[src/rtl/ex_mem_pkg.sv]
// ex_mem_pkg
//   Shared definitions for the EX->MEM pipeline stage: control-bundle bit
//   positions, skid-buffer state encoding, the default packed entry layout
//   and an occupancy helper.
package ex_mem_pkg;

    localparam int EM_DATA_W     = 32;
    localparam int EM_REG_ADDR_W = 5;
    localparam int EM_CTRL_W     = 6;

    // Control bundle {jump,branch,mem_write,mem_read,reg_write,mem_to_reg}
    localparam int CTRL_JUMP       = 5;
    localparam int CTRL_BRANCH     = 4;
    localparam int CTRL_MEM_WRITE  = 3;
    localparam int CTRL_MEM_READ   = 2;
    localparam int CTRL_REG_WRITE  = 1;
    localparam int CTRL_MEM_TO_REG = 0;

    typedef enum logic [1:0] {
        ST_EMPTY = 2'd0,
        ST_ONE   = 2'd1,
        ST_TWO   = 2'd2
    } skid_state_t;

    // Entry layout at the default widths; the stage re-declares the same
    // layout locally so it follows its own parameters.
    typedef struct packed {
        logic [EM_DATA_W-1:0]     add;
        logic [EM_DATA_W-1:0]     alu;
        logic [EM_DATA_W-1:0]     b2;
        logic [EM_DATA_W-1:0]     shl2;
        logic [EM_REG_ADDR_W-1:0] mux;
        logic                     zf;
        logic [EM_CTRL_W-1:0]     ctrl;
    } ex_mem_entry_t;

    function automatic logic [1:0] state_occupancy(input skid_state_t s);
        case (s)
            ST_ONE:  return 2'd1;
            ST_TWO:  return 2'd2;
            default: return 2'd0;
        endcase
    endfunction

endpackage

[src/rtl/ex_mem_stage_skid.sv]
// pipe_skid_buf
//   Valid/ready pipeline register holding up to two entries (SKID=1, in_ready
//   registered) or one entry (SKID=0, in_ready combinational). Synchronous
//   flush empties the buffer and drops the incoming entry.
// Ports
//   clk, rst_n            clock, async active-low reset
//   flush                 empty the buffer at this edge
//   in_valid/in_ready     upstream handshake, in_data payload
//   out_valid/out_ready   downstream handshake, out_data head payload
//   occupancy             entries held
//
// state    | meaning
// ST_EMPTY | nothing held, out_valid=0
// ST_ONE   | head entry valid, skid empty
// ST_TWO   | head and skid both valid, in_ready=0
module pipe_skid_buf
    import ex_mem_pkg::*;
#(
    parameter int W    = 8,
    parameter bit SKID = 1'b1
) (
    input  logic         clk,
    input  logic         rst_n,
    input  logic         flush,
    input  logic         in_valid,
    output logic         in_ready,
    input  logic [W-1:0] in_data,
    output logic         out_valid,
    input  logic         out_ready,
    output logic [W-1:0] out_data,
    output logic [1:0]   occupancy
);

    skid_state_t  state_q, state_d;
    logic [W-1:0] head_q, skid_q;
    logic         in_ready_q;
    logic         in_fire, out_fire;
    logic         load_head_in, load_head_skid, load_skid;

    assign out_valid = (state_q != ST_EMPTY);
    // Registered in_ready breaks the combinational path from out_ready.
    assign in_ready  = SKID ? in_ready_q : (!out_valid || out_ready);
    assign in_fire   = in_valid && in_ready;
    assign out_fire  = out_valid && out_ready;
    assign out_data  = head_q;
    assign occupancy = state_occupancy(state_q);

    always_comb begin
        state_d        = state_q;
        load_head_in   = 1'b0;
        load_head_skid = 1'b0;
        load_skid      = 1'b0;
        case (state_q)
            ST_EMPTY: begin
                if (in_fire) begin
                    state_d      = ST_ONE;
                    load_head_in = 1'b1;
                end
            end
            ST_ONE: begin
                if (in_fire && out_fire) begin
                    load_head_in = 1'b1;
                end else if (in_fire && SKID) begin
                    state_d   = ST_TWO;
                    load_skid = 1'b1;
                end else if (out_fire) begin
                    state_d = ST_EMPTY;
                end
            end
            ST_TWO: begin
                if (out_fire) begin
                    state_d        = ST_ONE;
                    load_head_skid = 1'b1;
                end
            end
            default: state_d = ST_EMPTY;
        endcase
        if (flush) begin
            state_d        = ST_EMPTY;
            load_head_in   = 1'b0;
            load_head_skid = 1'b0;
            load_skid      = 1'b0;
        end
    end

    always_ff @(posedge clk or negedge rst_n) begin
        if (!rst_n) begin
            state_q    <= ST_EMPTY;
            head_q     <= '0;
            skid_q     <= '0;
            in_ready_q <= 1'b1;
        end else begin
            state_q    <= state_d;
            in_ready_q <= (state_d != ST_TWO);
            if (load_head_in) begin
                head_q <= in_data;
            end else if (load_head_skid) begin
                head_q <= skid_q;
            end
            if (load_skid) begin
                skid_q <= in_data;
            end
        end
    end

endmodule

[src/rtl/ex_mem_stage.sv]
// ex_mem_stage
//   EX->MEM pipeline stage: packs the EX results into one entry, passes it
//   through a valid/ready skid buffer, gates control on bubbles and derives
//   the registered branch decision for fetch.
// Ports
//   clk, rst_n, flush                          clock, async reset, flush
//   in_valid/in_ready, *_in                    EX-side handshake and fields
//   out_valid/out_ready, *_out                 MEM-side handshake and fields
//   pc_src_out, branch_target_out              branch decision of head entry
//   occupancy                                  entries held
module ex_mem_stage
    import ex_mem_pkg::*;
#(
    parameter int DATA_W     = EM_DATA_W,
    parameter int REG_ADDR_W = EM_REG_ADDR_W,
    parameter int CTRL_W     = EM_CTRL_W,
    parameter bit SKID       = 1'b1
) (
    input  logic                  clk,
    input  logic                  rst_n,
    input  logic                  flush,
    input  logic                  in_valid,
    output logic                  in_ready,
    input  logic [DATA_W-1:0]     add_in,
    input  logic [DATA_W-1:0]     alu_in,
    input  logic [DATA_W-1:0]     b2_in,
    input  logic [DATA_W-1:0]     shl2_in,
    input  logic [REG_ADDR_W-1:0] mux_in,
    input  logic                  zf_in,
    input  logic [CTRL_W-1:0]     ctrl_in,
    output logic                  out_valid,
    input  logic                  out_ready,
    output logic [DATA_W-1:0]     add_out,
    output logic [DATA_W-1:0]     alu_out,
    output logic [DATA_W-1:0]     b2_out,
    output logic [DATA_W-1:0]     shl2_out,
    output logic [REG_ADDR_W-1:0] mux_out,
    output logic                  zf_out,
    output logic [CTRL_W-1:0]     ctrl_out,
    output logic                  pc_src_out,
    output logic [DATA_W-1:0]     branch_target_out,
    output logic [1:0]            occupancy
);

    typedef struct packed {
        logic [DATA_W-1:0]     add;
        logic [DATA_W-1:0]     alu;
        logic [DATA_W-1:0]     b2;
        logic [DATA_W-1:0]     shl2;
        logic [REG_ADDR_W-1:0] mux;
        logic                  zf;
        logic [CTRL_W-1:0]     ctrl;
    } entry_t;

    localparam int ENTRY_W = $bits(entry_t);

    entry_t in_entry, head;

    always_comb begin
        in_entry      = '0;
        in_entry.add  = add_in;
        in_entry.alu  = alu_in;
        in_entry.b2   = b2_in;
        in_entry.shl2 = shl2_in;
        in_entry.mux  = mux_in;
        in_entry.zf   = zf_in;
        in_entry.ctrl = ctrl_in;
    end

    pipe_skid_buf #(
        .W    (ENTRY_W),
        .SKID (SKID)
    ) u_skid (
        .clk       (clk),
        .rst_n     (rst_n),
        .flush     (flush),
        .in_valid  (in_valid),
        .in_ready  (in_ready),
        .in_data   (in_entry),
        .out_valid (out_valid),
        .out_ready (out_ready),
        .out_data  (head),
        .occupancy (occupancy)
    );

    assign add_out  = head.add;
    assign alu_out  = head.alu;
    assign b2_out   = head.b2;
    assign shl2_out = head.shl2;
    assign mux_out  = head.mux;
    assign zf_out   = head.zf;

    // Data registers may hold stale values after a flush; gating control
    // keeps a bubble from writing registers or memory.
    assign ctrl_out   = out_valid ? head.ctrl : '0;
    assign pc_src_out = out_valid &&
                        (head.ctrl[CTRL_JUMP] || (head.ctrl[CTRL_BRANCH] && head.zf));
    assign branch_target_out = head.ctrl[CTRL_JUMP] ? head.shl2 : head.add;

endmodule

[config.mk]
export PLATFORM = asap7
export DESIGN_NAME = ex_mem_stage
export DESIGN_NICKNAME = d
export VERILOG_FILES = /design/src/rtl/ex_mem_pkg.sv /design/src/rtl/ex_mem_stage_skid.sv /design/src/rtl/ex_mem_stage.sv
export SDC_FILE = /design/constraint.sdc
export NUM_CORES = 1
export LEC_CHECK = 0
export BUFFER_PORTS_ARGS = -buffer_cell BUFx2_ASAP7_75t_R
export CAP_MARGIN = 20
export CORE_AREA = 1.2 1.2 19.6 19.8
export CORNER = TC
export CTS_BUF_LIST = BUFx16f_ASAP7_75t_R
export CTS_CLUSTER_SIZE = 20
export DETAILED_ROUTE_END_ITERATION = 16
export DIE_AREA = 0 0 20.8 21
export PLACE_DENSITY = 0.83
export SETUP_SLACK_MARGIN = 15.0
export SYNTH_ARGS = -nofsm -noshare
export SYNTH_HDL_FRONTEND = slang
export SYNTH_SLANG_ARGS = --single-unit
[constraint.sdc]
# times in ps, capacitances in fF
create_clock -name clk -period 636 [get_ports clk]
set_clock_uncertainty 15 [all_clocks]
set_input_delay 95.4 -clock clk [delete_from_list [all_inputs] [get_ports clk]]
set_output_delay 95.4 -clock clk [all_outputs]
set_load 2 [all_outputs]
# Yosys cells after proc, flatten, opt, wreduce, memory -nomap -nowiden
# Index checks and enable logic that the tools add are counted.
dict set report word_totals {
  register_bits 283
  inputBits 145
  out_inout_bits 177
  word_cells 38
}
dict set report classes {
  eq_ne 3
  mux 22
  reduce_logical 9
}
# operator count
set ops {}
lappend ops {{two-way mux 140 bit} 2}
lappend ops {{two-way mux 32 bit} 1}
lappend ops {{two-way mux 2 bit} 6}
lappend ops {{two-way mux 1 bit} 9}
lappend ops {{two-way mux 6 bit} 1}
lappend ops {{case mux 2 bit (3 select lines)} 1}
lappend ops {{logical AND 1 bit} 5}
lappend ops {{case mux 2 bit (2 select lines)} 1}
lappend ops {{nonzero test 2 bit} 2}
lappend ops {{equality test 2 x 1 -> 1 bit, second input constant} 1}
lappend ops {{equality test 2 bit, second input constant} 1}
lappend ops {{zero test 2 bit} 1}
lappend ops {{inequality test 2 bit, second input constant} 1}
lappend ops {{case mux 1 bit (2 select lines)} 1}
lappend ops {{logical OR 1 bit} 1}

# Depth between registers and ports, before layout
# Gate-level depths: netlist of run 1.
dict set report logic_depth {
  ltp_word 8
  ltp_mapped 8
}

# Hierarchy
# A second synthesis of run 1 with hierarchy kept.
dict set report unflattened {
  cells_unflattened 1318
  area_unflattened_um2 201.248
}
# mod instances cells_per_inst area_per_inst_um2
set modules_own_cells {}
lappend modules_own_cells {pipe_skid_buf 1 1239 193.768}
lappend modules_own_cells {ex_mem_stage 1 79 7.480}

# Worst setup path before layout of run 1
# No wires, ideal clock.
dict set report synth_timing {
  kind {in2reg}
  start {input flush}
  end {register u_skid.skid_q[100]}
  t_arrival_ps 274.6
  t_required_ps 602.2
  setup_slack_ps 327.6
  path_stages 7
  path_buffers 3
  cell_sequence {OR2x2 > OR5x1 > BUFx3 > BUFx6f > BUFx4f > NAND2x1 > OA21x2}
}
dict set report synth_between {
  elab_chain_cells 1
}
# element line_no
set synth_rtl {}
lappend synth_rtl {{start, declared} ex_mem_stage.sv:21} ;# input logic flush,
lappend synth_rtl {{two-way mux 1 bit} ex_mem_stage_skid.sv:78} ;# if (flush) begin
lappend synth_rtl {{end signal, assigned} ex_mem_stage_skid.sv:101} ;# skid_q <= in_data;
lappend synth_rtl {{end, declared} ex_mem_stage_skid.sv:35} ;# logic [W-1:0] head_q, skid_q;
# No other way between the ends.
# A chain may end at the register's enable or synchronous reset.

# Final worst setup path of run 1
dict set report layout_timing {
  start {register u_skid.head_q[5] (netlist: u_skid.out_data[5])}
  end {output branch_target_out[2]}
}
dict set report layout_between {
  elab_chain_cells 1
}
# element line_no
set layout_rtl {}
lappend layout_rtl {{start, declared} ex_mem_stage_skid.sv:35}
lappend layout_rtl {{start signal, assigned} ex_mem_stage_skid.sv:96} ;# head_q <= in_data;
lappend layout_rtl {{start signal, assigned} ex_mem_stage_skid.sv:98} ;# head_q <= skid_q;
lappend layout_rtl {{two-way mux 32 bit} ex_mem_stage.sv:98} ;# assign branch_target_out = head.ctrl[CTRL_JUMP] ? head.shl2 : head.add;
lappend layout_rtl {{end, declared} ex_mem_stage.sv:41} ;# output logic [DATA_W-1:0] branch_target_out,
# No other way between the ends.

==> results by group, run 1 <==
Run status
  • Outcome: complete, but fails checks
  • Failing checks: max-slew violations

STA
  • Post-layout min period: 449.2 ps
  • WHS: 15.71 ps
  • RSZ-0062 raised after global routing: false
  • Final period utilization: 70.63%
  • Max-slew headroom: -5.837%
  • Fin. max-slew vios: 48
  • Achievable Freq: 2226 MHz
  • Hold Vio Cnt, Final: 0
  • Worst slew pin tran: 338.7 ps
  • TNS Setup: 0 ps
  • Final setup vio count: 0

Floorplan
  • Chip width: 20.80 microns
  • Die Y: 21 microns
  • Initial core utilization: 59.38%
  • Die area: 436.8 sq um
  • I/O pins: 322
  • Row Count: 68
  • Core footprint: 336.1 sq um

Finish
  • Sequential cell area: 107.3 sq um
  • Multi-input gate area: 68.54 sq um
  • # fillers: 1689
  • Area grow syn2layout: 15.66%
  • Fraction of layout cells with a size suffix above 1: 31.17%
  • Antenna Cells: 0
  • # nets final: 1866

Logic synthesis
  • Cell with the most instances after synthesis: DFFASRHQNx1
  • Most used flip-flop cell after synthesis: DFFASRHQNx1
  • Synth Warn #: 1
  • Synth cell count leaders: DFFASRHQNx1 (283), BUFx2 (192), NAND2x1 (174), OA21x2 (174)
  • Ys async rst share: 100.0%
  • Mapped Cells: 1304
  • Register bit total from synthesis: 283
  • Cell variety after synth: 27
  • Synth Area per Inst: 0.1530 sq um
  • Area leader, netlist: DFFASRHQNx1
  • Yosys top cell area share: 53.76%
  • Mapped cell area: 199.6 sq um
  • Top post-synthesis cells by area: DFFASRHQNx1 (54%), AO221x1 (10%), OA21x2 (8.9%)
  • Post-synthesis sequential area ratio: 53.76%

Worst setup path
  • Cells on worst reg2reg path: 5
  • Crit path max-delay cell type: DFFASRHQNx1
  • Setup CP Type: reg -> out
  • Reg-to-reg setup timing slack: 214 ps
  • Crit-path max cell delay: 103 ps
  • Launch point of the worst reg-to-reg path: u_skid.state_q[1]$_DFF_PN0_
  • Critical-path cell list: BUFx6f, NAND2x1, OA21x2, BUFx2
  • WP data arrival: 339 ps
  • Crit-path max FO: 57
  • Reg2reg end: u_skid.skid_q[27]$_DFFE_PN0P_
  • CP Launch Type: flop
  • Crit path required time: 526 ps
  • Crit end category: output port

Clocking
  • CTS tree: done
  • Clock buffer depth: 3
  • Post-cts resize count: 0
  • CTS clk-pin slew, worst paths: 14 ps
  • Post-CTS setup buffers: 0
  • Hold_buf cts: 0
  • CTS H-tree lvls: 1
  • Clock Latency Late Sink: 70 ps
  • Clock Tree Root: BUFx16f
  • Total CTS buffers: 18
  • Sink Count: 283

GRT
  • Gr usage total: 11.09%
  • Pin count of the biggest net entering global routing: 151
  • Remaining global-route overflow: 0
  • Vias in the first global route: 12263
  • First-pass GRT wire length: 6378 microns

Place
  • Final HPWL DP: 2818 microns
  • Buffers added on ports: 321
  • Gpl congestion: 0.5640

Power
  • Combinational Power Share: 28.1%
  • Power density cells: 6631 nW/um^2
  • Clk pwr share: 25.5%
  • Int Pwr: 1060 uW
  • Static leakage: 0.1460 uW
  • Fraction of power spent switching nets: 30.76%
  • Sw power: 470.9 uW
  • Register share of total power: 46.4%
  • Maximum vdd ir drop: 0.002276 V

Job
  • # Max-Cap Violations: 0

Routing
  • Vias/cell: 7.245
  • Via count: 13469
  • Final ANT Viol Nets: 0
  • Drt total wl: 4129 microns
  • Drt pass-1 iters: 5
  • Routed WL per cell: 2.221 microns
  • First DRT Iteration DRCs: 524
  • DR WL M3: 1959 microns
  • Wl on M2: 1276 microns
  • M4 routed WL: 649 microns
  • Drt drc: 0

Min path
  • Tightest Hold Check Type: in -> async
final cells by class:
class	instances	area share, %
repair buffers	333	11.12
multi-input cells	655	29.69
inverters	147	2.792
tie cells	283	5.363
clock inverters	3	0.2021
flip-flops and latches	283	46.48
clock buffers	19	2.640
well taps	136	1.718
cells by family after synthesis:
kind of cell | after synthesis | synth area share, %
and+or+nand+nor | 335 | 14.95
DFF | 283 | 53.76
AOI/OAI and AO/OA | 320 | 19.39
other | 1 | 0.02192
buffers and inverters | 365 | 11.88
metal layers:
metal / up-vias / GRT usage [%]
M6: 0 / 0
M4: 227 / 3.844
M7: - / 0
M5: 2 / 3.706
M3: 1243 / 22.18
M2: 7285 / 24.95
M1: 4712 / -
per-stage QoR:
stage | utilization [%] | total power, uW | setup slack (ps) | cells | instance area, sq um
finish | 68.68 | 1531 | 186.8 | 1859 | 230.8
global route | 68.68 | 1577 | 173.8 | 1859 | 230.8
CTS | 68.55 | 1535 | 203.8 | 1858 | 230.4
detailed placement | 66.60 | 1149 | 222.9 | 1836 | 223.8
global placement | 66.60 | 1141 | 224.6 | 1836 | 223.8
floorplan | - | 1063 | 327.6 | 1586 | 211.9
state kept, by name, summed over array words and instances (netlist names):
signal / flops
u_skid.state_q: 2
u_skid.skid_q: 140
u_skid.in_ready: 1
u_skid.out_data: 140
critical path, delay by kind of cell (launching register included):
family          cells  cell delay (ps)
flops               1              103
buf+inv             2               75
simple gates        1               35
compound gates      1               26
layout by cell type (no fill, tap or decap):
| master | synthesis | final |
|---|---|---|
| AO221x1 | 138 | 138 |
| BUFx2 | 192 | 320 |
| TIEHIx1 | 1 | 283 |
| AND4x1 | 1 | 1 |
| AOI21x1 | 1 | 1 |
| OR4x1 | 1 | 1 |
| BUFx16f | 0 | 19 |
| OR2x6 | 1 | 1 |
| BUFx3 | 6 | 1 |
| OA21x2 | 174 | 174 |
| BUFx8 | 0 | 1 |
| NAND3x1 | 1 | 1 |
| NOR2x2 | 1 | 1 |
| OR3x1 | 1 | 1 |
| INVx1 | 146 | 146 |
| DFFASRHQNx1 | 283 | 283 |
| BUFx24 | 0 | 1 |
| CKINVDCx10 | 0 | 1 |
| OR5x1 | 1 | 1 |
| AND2x2 | 3 | 3 |
| BUFx6f | 14 | 7 |
| NOR2x1 | 146 | 146 |
| NAND2x1 | 174 | 174 |
| AO21x1 | 4 | 4 |
| INVx2 | 1 | 3 |
| AND3x1 | 1 | 1 |
| OR2x2 | 1 | 1 |
| AND5x2 | 1 | 1 |
| OAI21x1 | 3 | 3 |
| AND5x1 | 2 | 2 |
| BUFx10 | 0 | 3 |
worst max-delay path by stage:
stage                                   startpoint                              end  slack (ps)  cells after the start
floorplan                                    flush   u_skid.skid_q[100]$_DFFE_PN0P_         328                      7
detailed placement                       out_ready  u_skid.out_data[66]$_DFFE_PN0P_         223                      6
CTS                 u_skid.out_data[5]$_DFFE_PN0P_            branch_target_out[28]         204                      4
global placement                         out_ready  u_skid.out_data[66]$_DFFE_PN0P_         225                      6
finish              u_skid.out_data[5]$_DFFE_PN0P_             branch_target_out[2]         187                      4
global route        u_skid.out_data[5]$_DFFE_PN0P_             branch_target_out[4]         174                      4
power by group through the flow:
stage	logic [uW]	registers, uW	clock network [uW]
3_3_place_gp	424	717	0
2_1_floorplan	353	710	0
4_1_cts	431	711	393
3_5_place_dp	430	719	0
5_1_grt	453	717	407
6_report	431	710	390
Note: power is estimated with default switching activity, not from simulation.
==> run 2, diff against run 1 <==
--- a/config.mk
+++ b/config.mk
@@ -7,13 +7,13 @@
 export LEC_CHECK = 0
 export BUFFER_PORTS_ARGS = -buffer_cell BUFx2_ASAP7_75t_R
 export CAP_MARGIN = 20
-export CORE_AREA = 1.2 1.2 19.6 19.8
+export CORE_AREA = 1.2 1.2 20.2 20.4
 export CORNER = TC
 export CTS_BUF_LIST = BUFx16f_ASAP7_75t_R
 export CTS_CLUSTER_SIZE = 20
 export DETAILED_ROUTE_END_ITERATION = 16
-export DIE_AREA = 0 0 20.8 21
-export PLACE_DENSITY = 0.83
+export DIE_AREA = 0 0 21.4 21.6
+export PLACE_DENSITY = 0.79
 export SETUP_SLACK_MARGIN = 15.0
 export SYNTH_ARGS = -nofsm -noshare
 export SYNTH_HDL_FRONTEND = slang
==> constraint.sdc (replaced) <==
# times in ps, capacitances in fF
create_clock -name clk -period 470 [get_ports clk]
set_clock_uncertainty 15 [all_clocks]
set_input_delay 70.5 -clock clk [delete_from_list [all_inputs] [get_ports clk]]
set_output_delay 70.5 -clock clk [all_outputs]
set_load 2 [all_outputs]
==> run 2 against run 1 <==
The run still ends with max-slew violations unresolved. First-iteration DRC count is 40% higher. Hold slack worse by 8.3 ps. Via count down 0.49%. Global-route usage fell by 0.25 points. Sequential power grew 35%. Largest cell class unchanged.
==> results by group, run 2 (synthesized netlist as in run 1, its figures left out) <==
Place
  • Final HPWL DP: 2931 microns
  • Placed Instances: 1848
  • Gpl congestion: 0.5667
  • Buffers added on ports: 321
  • Cell Area, Placed: 224.9 sq um

Floorplan
  • Core footprint: 358.2 sq um
  • Die area: 462.2 sq um
  • Initial core utilization: 55.71%
  • Die Y: 21.60 microns
  • I/O pins: 322
  • Row Count: 70
  • Chip width: 21.40 microns

Clocking
  • CTS H-tree lvls: 1
  • Clock Tree Root: BUFx16f
  • CTS clk-pin slew, worst paths: 19 ps
  • CTS tree: done
  • Sink Count: 283
  • Post-CTS setup buffers: 0
  • Clock buffer depth: 3
  • Clock Latency Late Sink: 70 ps
  • Total CTS buffers: 18

Worst setup path
  • Crit-path max cell delay: 75 ps
  • Crit path required time: 503 ps
  • Cells on worst reg2reg path: 5
  • Crit path max-delay cell type: DFFASRHQNx1
  • Crit-path max FO: 146
  • Reg-to-reg setup timing slack: 28 ps
  • Crit path to: u_skid.skid_q[13]$_DFFE_PN0P_
  • Critical-path cell list: INVx1, OR5x1, BUFx24, NAND2x1, OA21x2
  • CP Launch Type: flop
  • WP data arrival: 475 ps
  • Crit end category: flop
  • Worst Setup SP: u_skid.state_q[1]$_DFF_PN0_
  • Reg2reg end: u_skid.skid_q[13]$_DFFE_PN0P_
  • Setup CP Type: reg -> reg
  • Launch point of the worst reg-to-reg path: u_skid.state_q[1]$_DFF_PN0_

Min path
  • Hold Crit Depth: 2
  • Tightest Hold Check Type: in -> reg

Finish
  • Final instance area: 231.6 sq um
  • Antenna Cells: 0
  • # nets final: 1875
  • Commonest non-fill, non-tap cell in the layout: BUFx2
  • Area grow syn2layout: 16.07%
  • Post-route insts no fill: 1872
  • Most frequent cells in the layout: BUFx2 (322), DFFASRHQNx1 (283), TIEHIx1 (283)
  • Fraction of layout cells with a size suffix above 1: 31.41%

STA
  • Final period utilization: 93.95%
  • Max-slew headroom: -13.50%
  • Hold Vio Cnt, Final: 0
  • Achievable Freq: 2265 MHz
  • Final setup vio count: 0
  • RSZ-0062 raised after global routing: false
  • Fin. max-slew vios: 51
  • Post-layout min period: 441.6 ps
  • Worst slew pin tran: 363.2 ps
  • WHS: 7.410 ps
  • TNS Setup: 0 ps

GRT
  • Remaining global-route overflow: 0
  • Pin count of the biggest net entering global routing: 147
  • First-pass GRT wire length: 6618 microns
  • Gr usage total: 10.84%
  • Vias in the first global route: 12632

Routing
  • First DRT Iteration DRCs: 733
  • Vias/cell: 7.160
  • Final ANT Viol Nets: 0
  • Drt total wl: 4226 microns
  • Drt pass-1 iters: 4
  • Routed WL per cell: 2.257 microns
  • Via count: 13403
  • Drt drc: 0

Power
  • Maximum vdd ir drop: 0.003054 V
  • Tot Pwr: 2073 uW
  • Power density cells: 8949 nW/um^2
  • Static leakage: 0.1477 uW

Run status
  • Outcome: complete, but fails checks
  • Failing checks: max-slew violations

Job
  • # Max-Cap Violations: 0
## run 2: cell count changes in the layout (fill, tap and decap cells not counted), sizes merged
cell and change:
BUF +9
## run 2: final cells by class
| class | instances | area, sq um |
|---|---|---|
| Fill cell | 1792 | 126.6 |
| Sequential cell | 283 | 107.3 |
| Multi-Input combinational cell | 655 | 68.54 |
| Timing Repair Buffer | 342 | 26.36 |
| Tie cell | 283 | 12.38 |
| Inverter | 147 | 6.444 |
| Clock buffer | 19 | 6.094 |
| Tap cell | 140 | 4.082 |
| Clock inverter | 3 | 0.4666 |
## run 2: where the power goes
part / internal, uW / leakage [uW] / switching [uW]
sequential: 849 / 0.0515 / 110
clock: 282 / 0.0101 / 246
combinational: 302 / 0.0861 / 282
## run 2: repair_timing
item | CTS | global route
endpoints found under the hold margin | 29 | 0
resized for setup | 0 | 0
hold buffers | 2 | 0
## run 2: worst min-delay path by stage
stage,start,end,slack (ps)
3_3_place_gp,u_skid.skid_q[137]$_DFFE_PN0P_,u_skid.skid_q[137]$_DFFE_PN0P_,57
2_1_floorplan,rst_n,u_skid.in_ready$_DFF_PN1_,29
3_5_place_dp,u_skid.skid_q[137]$_DFFE_PN0P_,u_skid.skid_q[137]$_DFFE_PN0P_,55
6_report,alu_in[15],u_skid.skid_q[91]$_DFFE_PN0P_,7
5_1_grt,alu_in[23],u_skid.skid_q[99]$_DFFE_PN0P_,4
4_1_cts,alu_in[23],u_skid.skid_q[99]$_DFFE_PN0P_,2
## run 2: layer usage
| metal | track usage, % | vias up | wire [microns] |
|---|---|---|---|
| M7 | 0 | - | 0 |
| M6 | 0 | 0 | 0 |
| M5 | 3.235 | 0 | 233 |
| M4 | 3.653 | 200 | 663 |
| M3 | 21.71 | 1287 | 1991 |
| M2 | 24.76 | 7186 | 1338 |
| M1 | - | 4730 | - |
## run 2: worst max-delay path: cells and delay by family, from the launching register on
| family | cells | cell delay (ps) |
|---|---|---|
| simple gates | 2 | 112 |
| flops | 1 | 75 |
| buf+inv | 2 | 73 |
| compound gates | 1 | 30 |
## run 2: per-stage QoR
| step | setup WS (ps) | utilization [%] |
|---|---|---|
| 6_report | 28.43 | 64.66 |
| 5_1_grt | 40.79 | 64.66 |
| 4_1_cts | 104.6 | 64.66 |
| 3_5_place_dp | 100.9 | 62.79 |
| 3_3_place_gp | 110.9 | 62.79 |
| 2_1_floorplan | 182.6 | - |
==> run 3, diff against run 2 <==
--- a/config.mk
+++ b/config.mk
@@ -7,13 +7,13 @@
 export LEC_CHECK = 0
 export BUFFER_PORTS_ARGS = -buffer_cell BUFx2_ASAP7_75t_R
 export CAP_MARGIN = 20
-export CORE_AREA = 1.2 1.2 20.2 20.4
+export CORE_AREA = 1.2 1.2 22.4 22.6
 export CORNER = TC
 export CTS_BUF_LIST = BUFx16f_ASAP7_75t_R
 export CTS_CLUSTER_SIZE = 20
 export DETAILED_ROUTE_END_ITERATION = 16
-export DIE_AREA = 0 0 21.4 21.6
-export PLACE_DENSITY = 0.79
+export DIE_AREA = 0 0 23.6 23.8
+export PLACE_DENSITY = 0.65
 export SETUP_SLACK_MARGIN = 15.0
 export SYNTH_ARGS = -nofsm -noshare
 export SYNTH_HDL_FRONTEND = slang
==> run 3 against run 2 <==
The flow now finishes without violations. Critical path depth shrank 1. Hold slack lost 2.0 ps. Die area increased by 22%. Clock power up 0.8%.
==> results by group, run 3 (synthesized netlist as in run 1, its figures left out) <==
Run status
  • Outcome: complete, no violations

Floorplan
  • Row Count: 78
  • Core footprint: 444.7 sq um
  • Die Y: 23.80 microns
  • Die area: 561.7 sq um
  • Chip width: 23.60 microns
  • I/O pins: 322
  • Initial core utilization: 44.88%

Finish
  • Post-route insts no fill: 1898
  • Layout Utilization: 52.43%
  • Fraction of layout cells with a size suffix above 1: 31.80%
  • Commonest non-fill, non-tap cell in the layout: BUFx2
  • Most frequent cells in the layout: BUFx2 (325), DFFASRHQNx1 (283), TIEHIx1 (283)
  • Antenna Cells: 0
  • # nets final: 1884
  • # fillers: 2295
  • Area grow syn2layout: 16.81%

Worst setup path
  • Cells on worst reg2reg path: 4
  • Reg2reg end: u_skid.out_data[104]$_DFFE_PN0P_
  • Crit end category: output port
  • Reg-to-reg setup timing slack: 113 ps
  • Setup CP Type: reg -> out
  • CP Launch Type: flop
  • Launch point of the worst reg-to-reg path: u_skid.state_q[0]$_DFF_PN0_
  • Family with the most delay on the worst path: buffers and inverters
  • Crit path max-delay cell type: DFFASRHQNx1
  • Crit path required time: 385 ps
  • Worst Setup SP: u_skid.out_data[5]$_DFFE_PN0P_
  • Critical-path cell list: BUFx6f, NAND2x1, OA21x2, BUFx2
  • WP buf/inv: 2
  • Crit-path max cell delay: 60 ps
  • Crit-path max FO: 67
  • WP data arrival: 281 ps

Routing
  • Drt drc: 0
  • Final ANT Viol Nets: 0
  • Drt pass-1 iters: 5
  • M4 routed WL: 580 microns
  • DR WL M3: 2104 microns
  • Drt total wl: 4492 microns
  • First DRT Iteration DRCs: 556
  • Routed WL per cell: 2.367 microns
  • Vias/cell: 7.219
  • Via count: 13702
  • Wl on M2: 1582 microns

Clocking
  • Clock buffer depth: 3
  • CTS clk-pin slew, worst paths: 18 ps
  • Total CTS buffers: 18
  • CTS tree: done
  • Clock Latency Late Sink: 74 ps
  • CTS H-tree lvls: 1
  • Clock Tree Root: BUFx16f
  • Post-CTS setup buffers: 0
  • Sink Count: 283

STA
  • Post-layout min period: 366.2 ps
  • Hold Vio Cnt, Final: 0
  • Worst slew pin tran: 206.3 ps
  • Max-slew headroom: 35.54%
  • Final period utilization: 77.91%
  • RSZ-0062 raised after global routing: false
  • TNS Setup: 0 ps
  • Achievable Freq: 2731 MHz
  • Final setup vio count: 0
  • Fin. max-slew vios: 0

Place
  • Buffers added on ports: 321
  • Placed Instances: 1869
  • Final HPWL DP: 3030 microns
  • Gpl congestion: 0.5544

GRT
  • Pin count of the biggest net entering global routing: 143
  • First-pass GRT wire length: 6821 microns
  • Vias in the first global route: 12459
  • Remaining global-route overflow: 0
  • Gr usage total: 9.276%

Power
  • Fraction of power spent switching nets: 30.95%
  • Clk pwr share: 25.6%
  • Power density cells: 8919 nW/um^2
  • Maximum vdd ir drop: 0.004285 V
  • Tot Pwr: 2079 uW
  • Sw power: 643.5 uW
  • Static leakage: 0.1491 uW
  • Int Pwr: 1436 uW
  • Combinational Power Share: 28.3%
  • Register share of total power: 46.1%

Min path
  • Hold EP: u_skid.skid_q[6]$_DFFE_PN0P_
  • Hold Crit Depth: 2
  • Tightest Hold Check Type: in -> reg
  • Worst Hold Launch: zf_in

Job
  • # Max-Cap Violations: 0
run 3: repair_timing:
item                      CTS  global route
hold endpoints to repair   14             2
hold buffers                4             1
resized for setup           0             0
run 3: how the worst max path moves through the flow:
stage	endpoint	slack, ps	depth (start not counted)
after global routing	branch_target_out[12]	95	4
after global placement	u_skid.out_data[102]$_DFFE_PN0P_	111	5
after CTS	branch_target_out[12]	106	4
after floorplan	u_skid.skid_q[100]$_DFFE_PN0P_	183	7
final	branch_target_out[12]	104	4
after detailed placement	u_skid.out_data[102]$_DFFE_PN0P_	108	5
run 3: cell type report:
cell class,instances,area [sq um],area share [%]
sequential,283,107.3,46.02
multi-input combinational,655,68.54,29.40
timing repair buffer,351,27.34,11.73
tie,283,12.38,5.310
inverter,147,6.444,2.764
clock buffer,19,6.094,2.614
tap,156,4.549,1.951
clock inverter,4,0.4957,0.2126
run 3: power groups by stage:
stage | clock, uW | sequential (uW) | combinational [uW]
final | 532 | 959 | 588
after global routing | 558 | 967 | 621
after CTS | 538 | 960 | 591
after detailed placement | 0 | 971 | 589
after global placement | 0 | 969 | 583
after floorplan | 0 | 960 | 478
run 3: stage by stage:
step | setup slack [ps] | hold slack (ps) | area [sq um]
final | 103.8 | 5.434 | 233.1
after global routing | 95.05 | 2.331 | 233.1
after CTS | 106.0 | 0.03345 | 232.6
after detailed placement | 108.0 | 55.77 | 225.7
after global placement | 110.6 | 56.79 | 225.7
after floorplan | 182.6 | 28.83 | 211.9
run 3: routing by layer:
layer,share of wire (%),GRT usage (%)
M6,0,0
M5,5.0,2.499
M4,13,2.874
M7,0,0
M2,35,21.76
M3,47,18.49
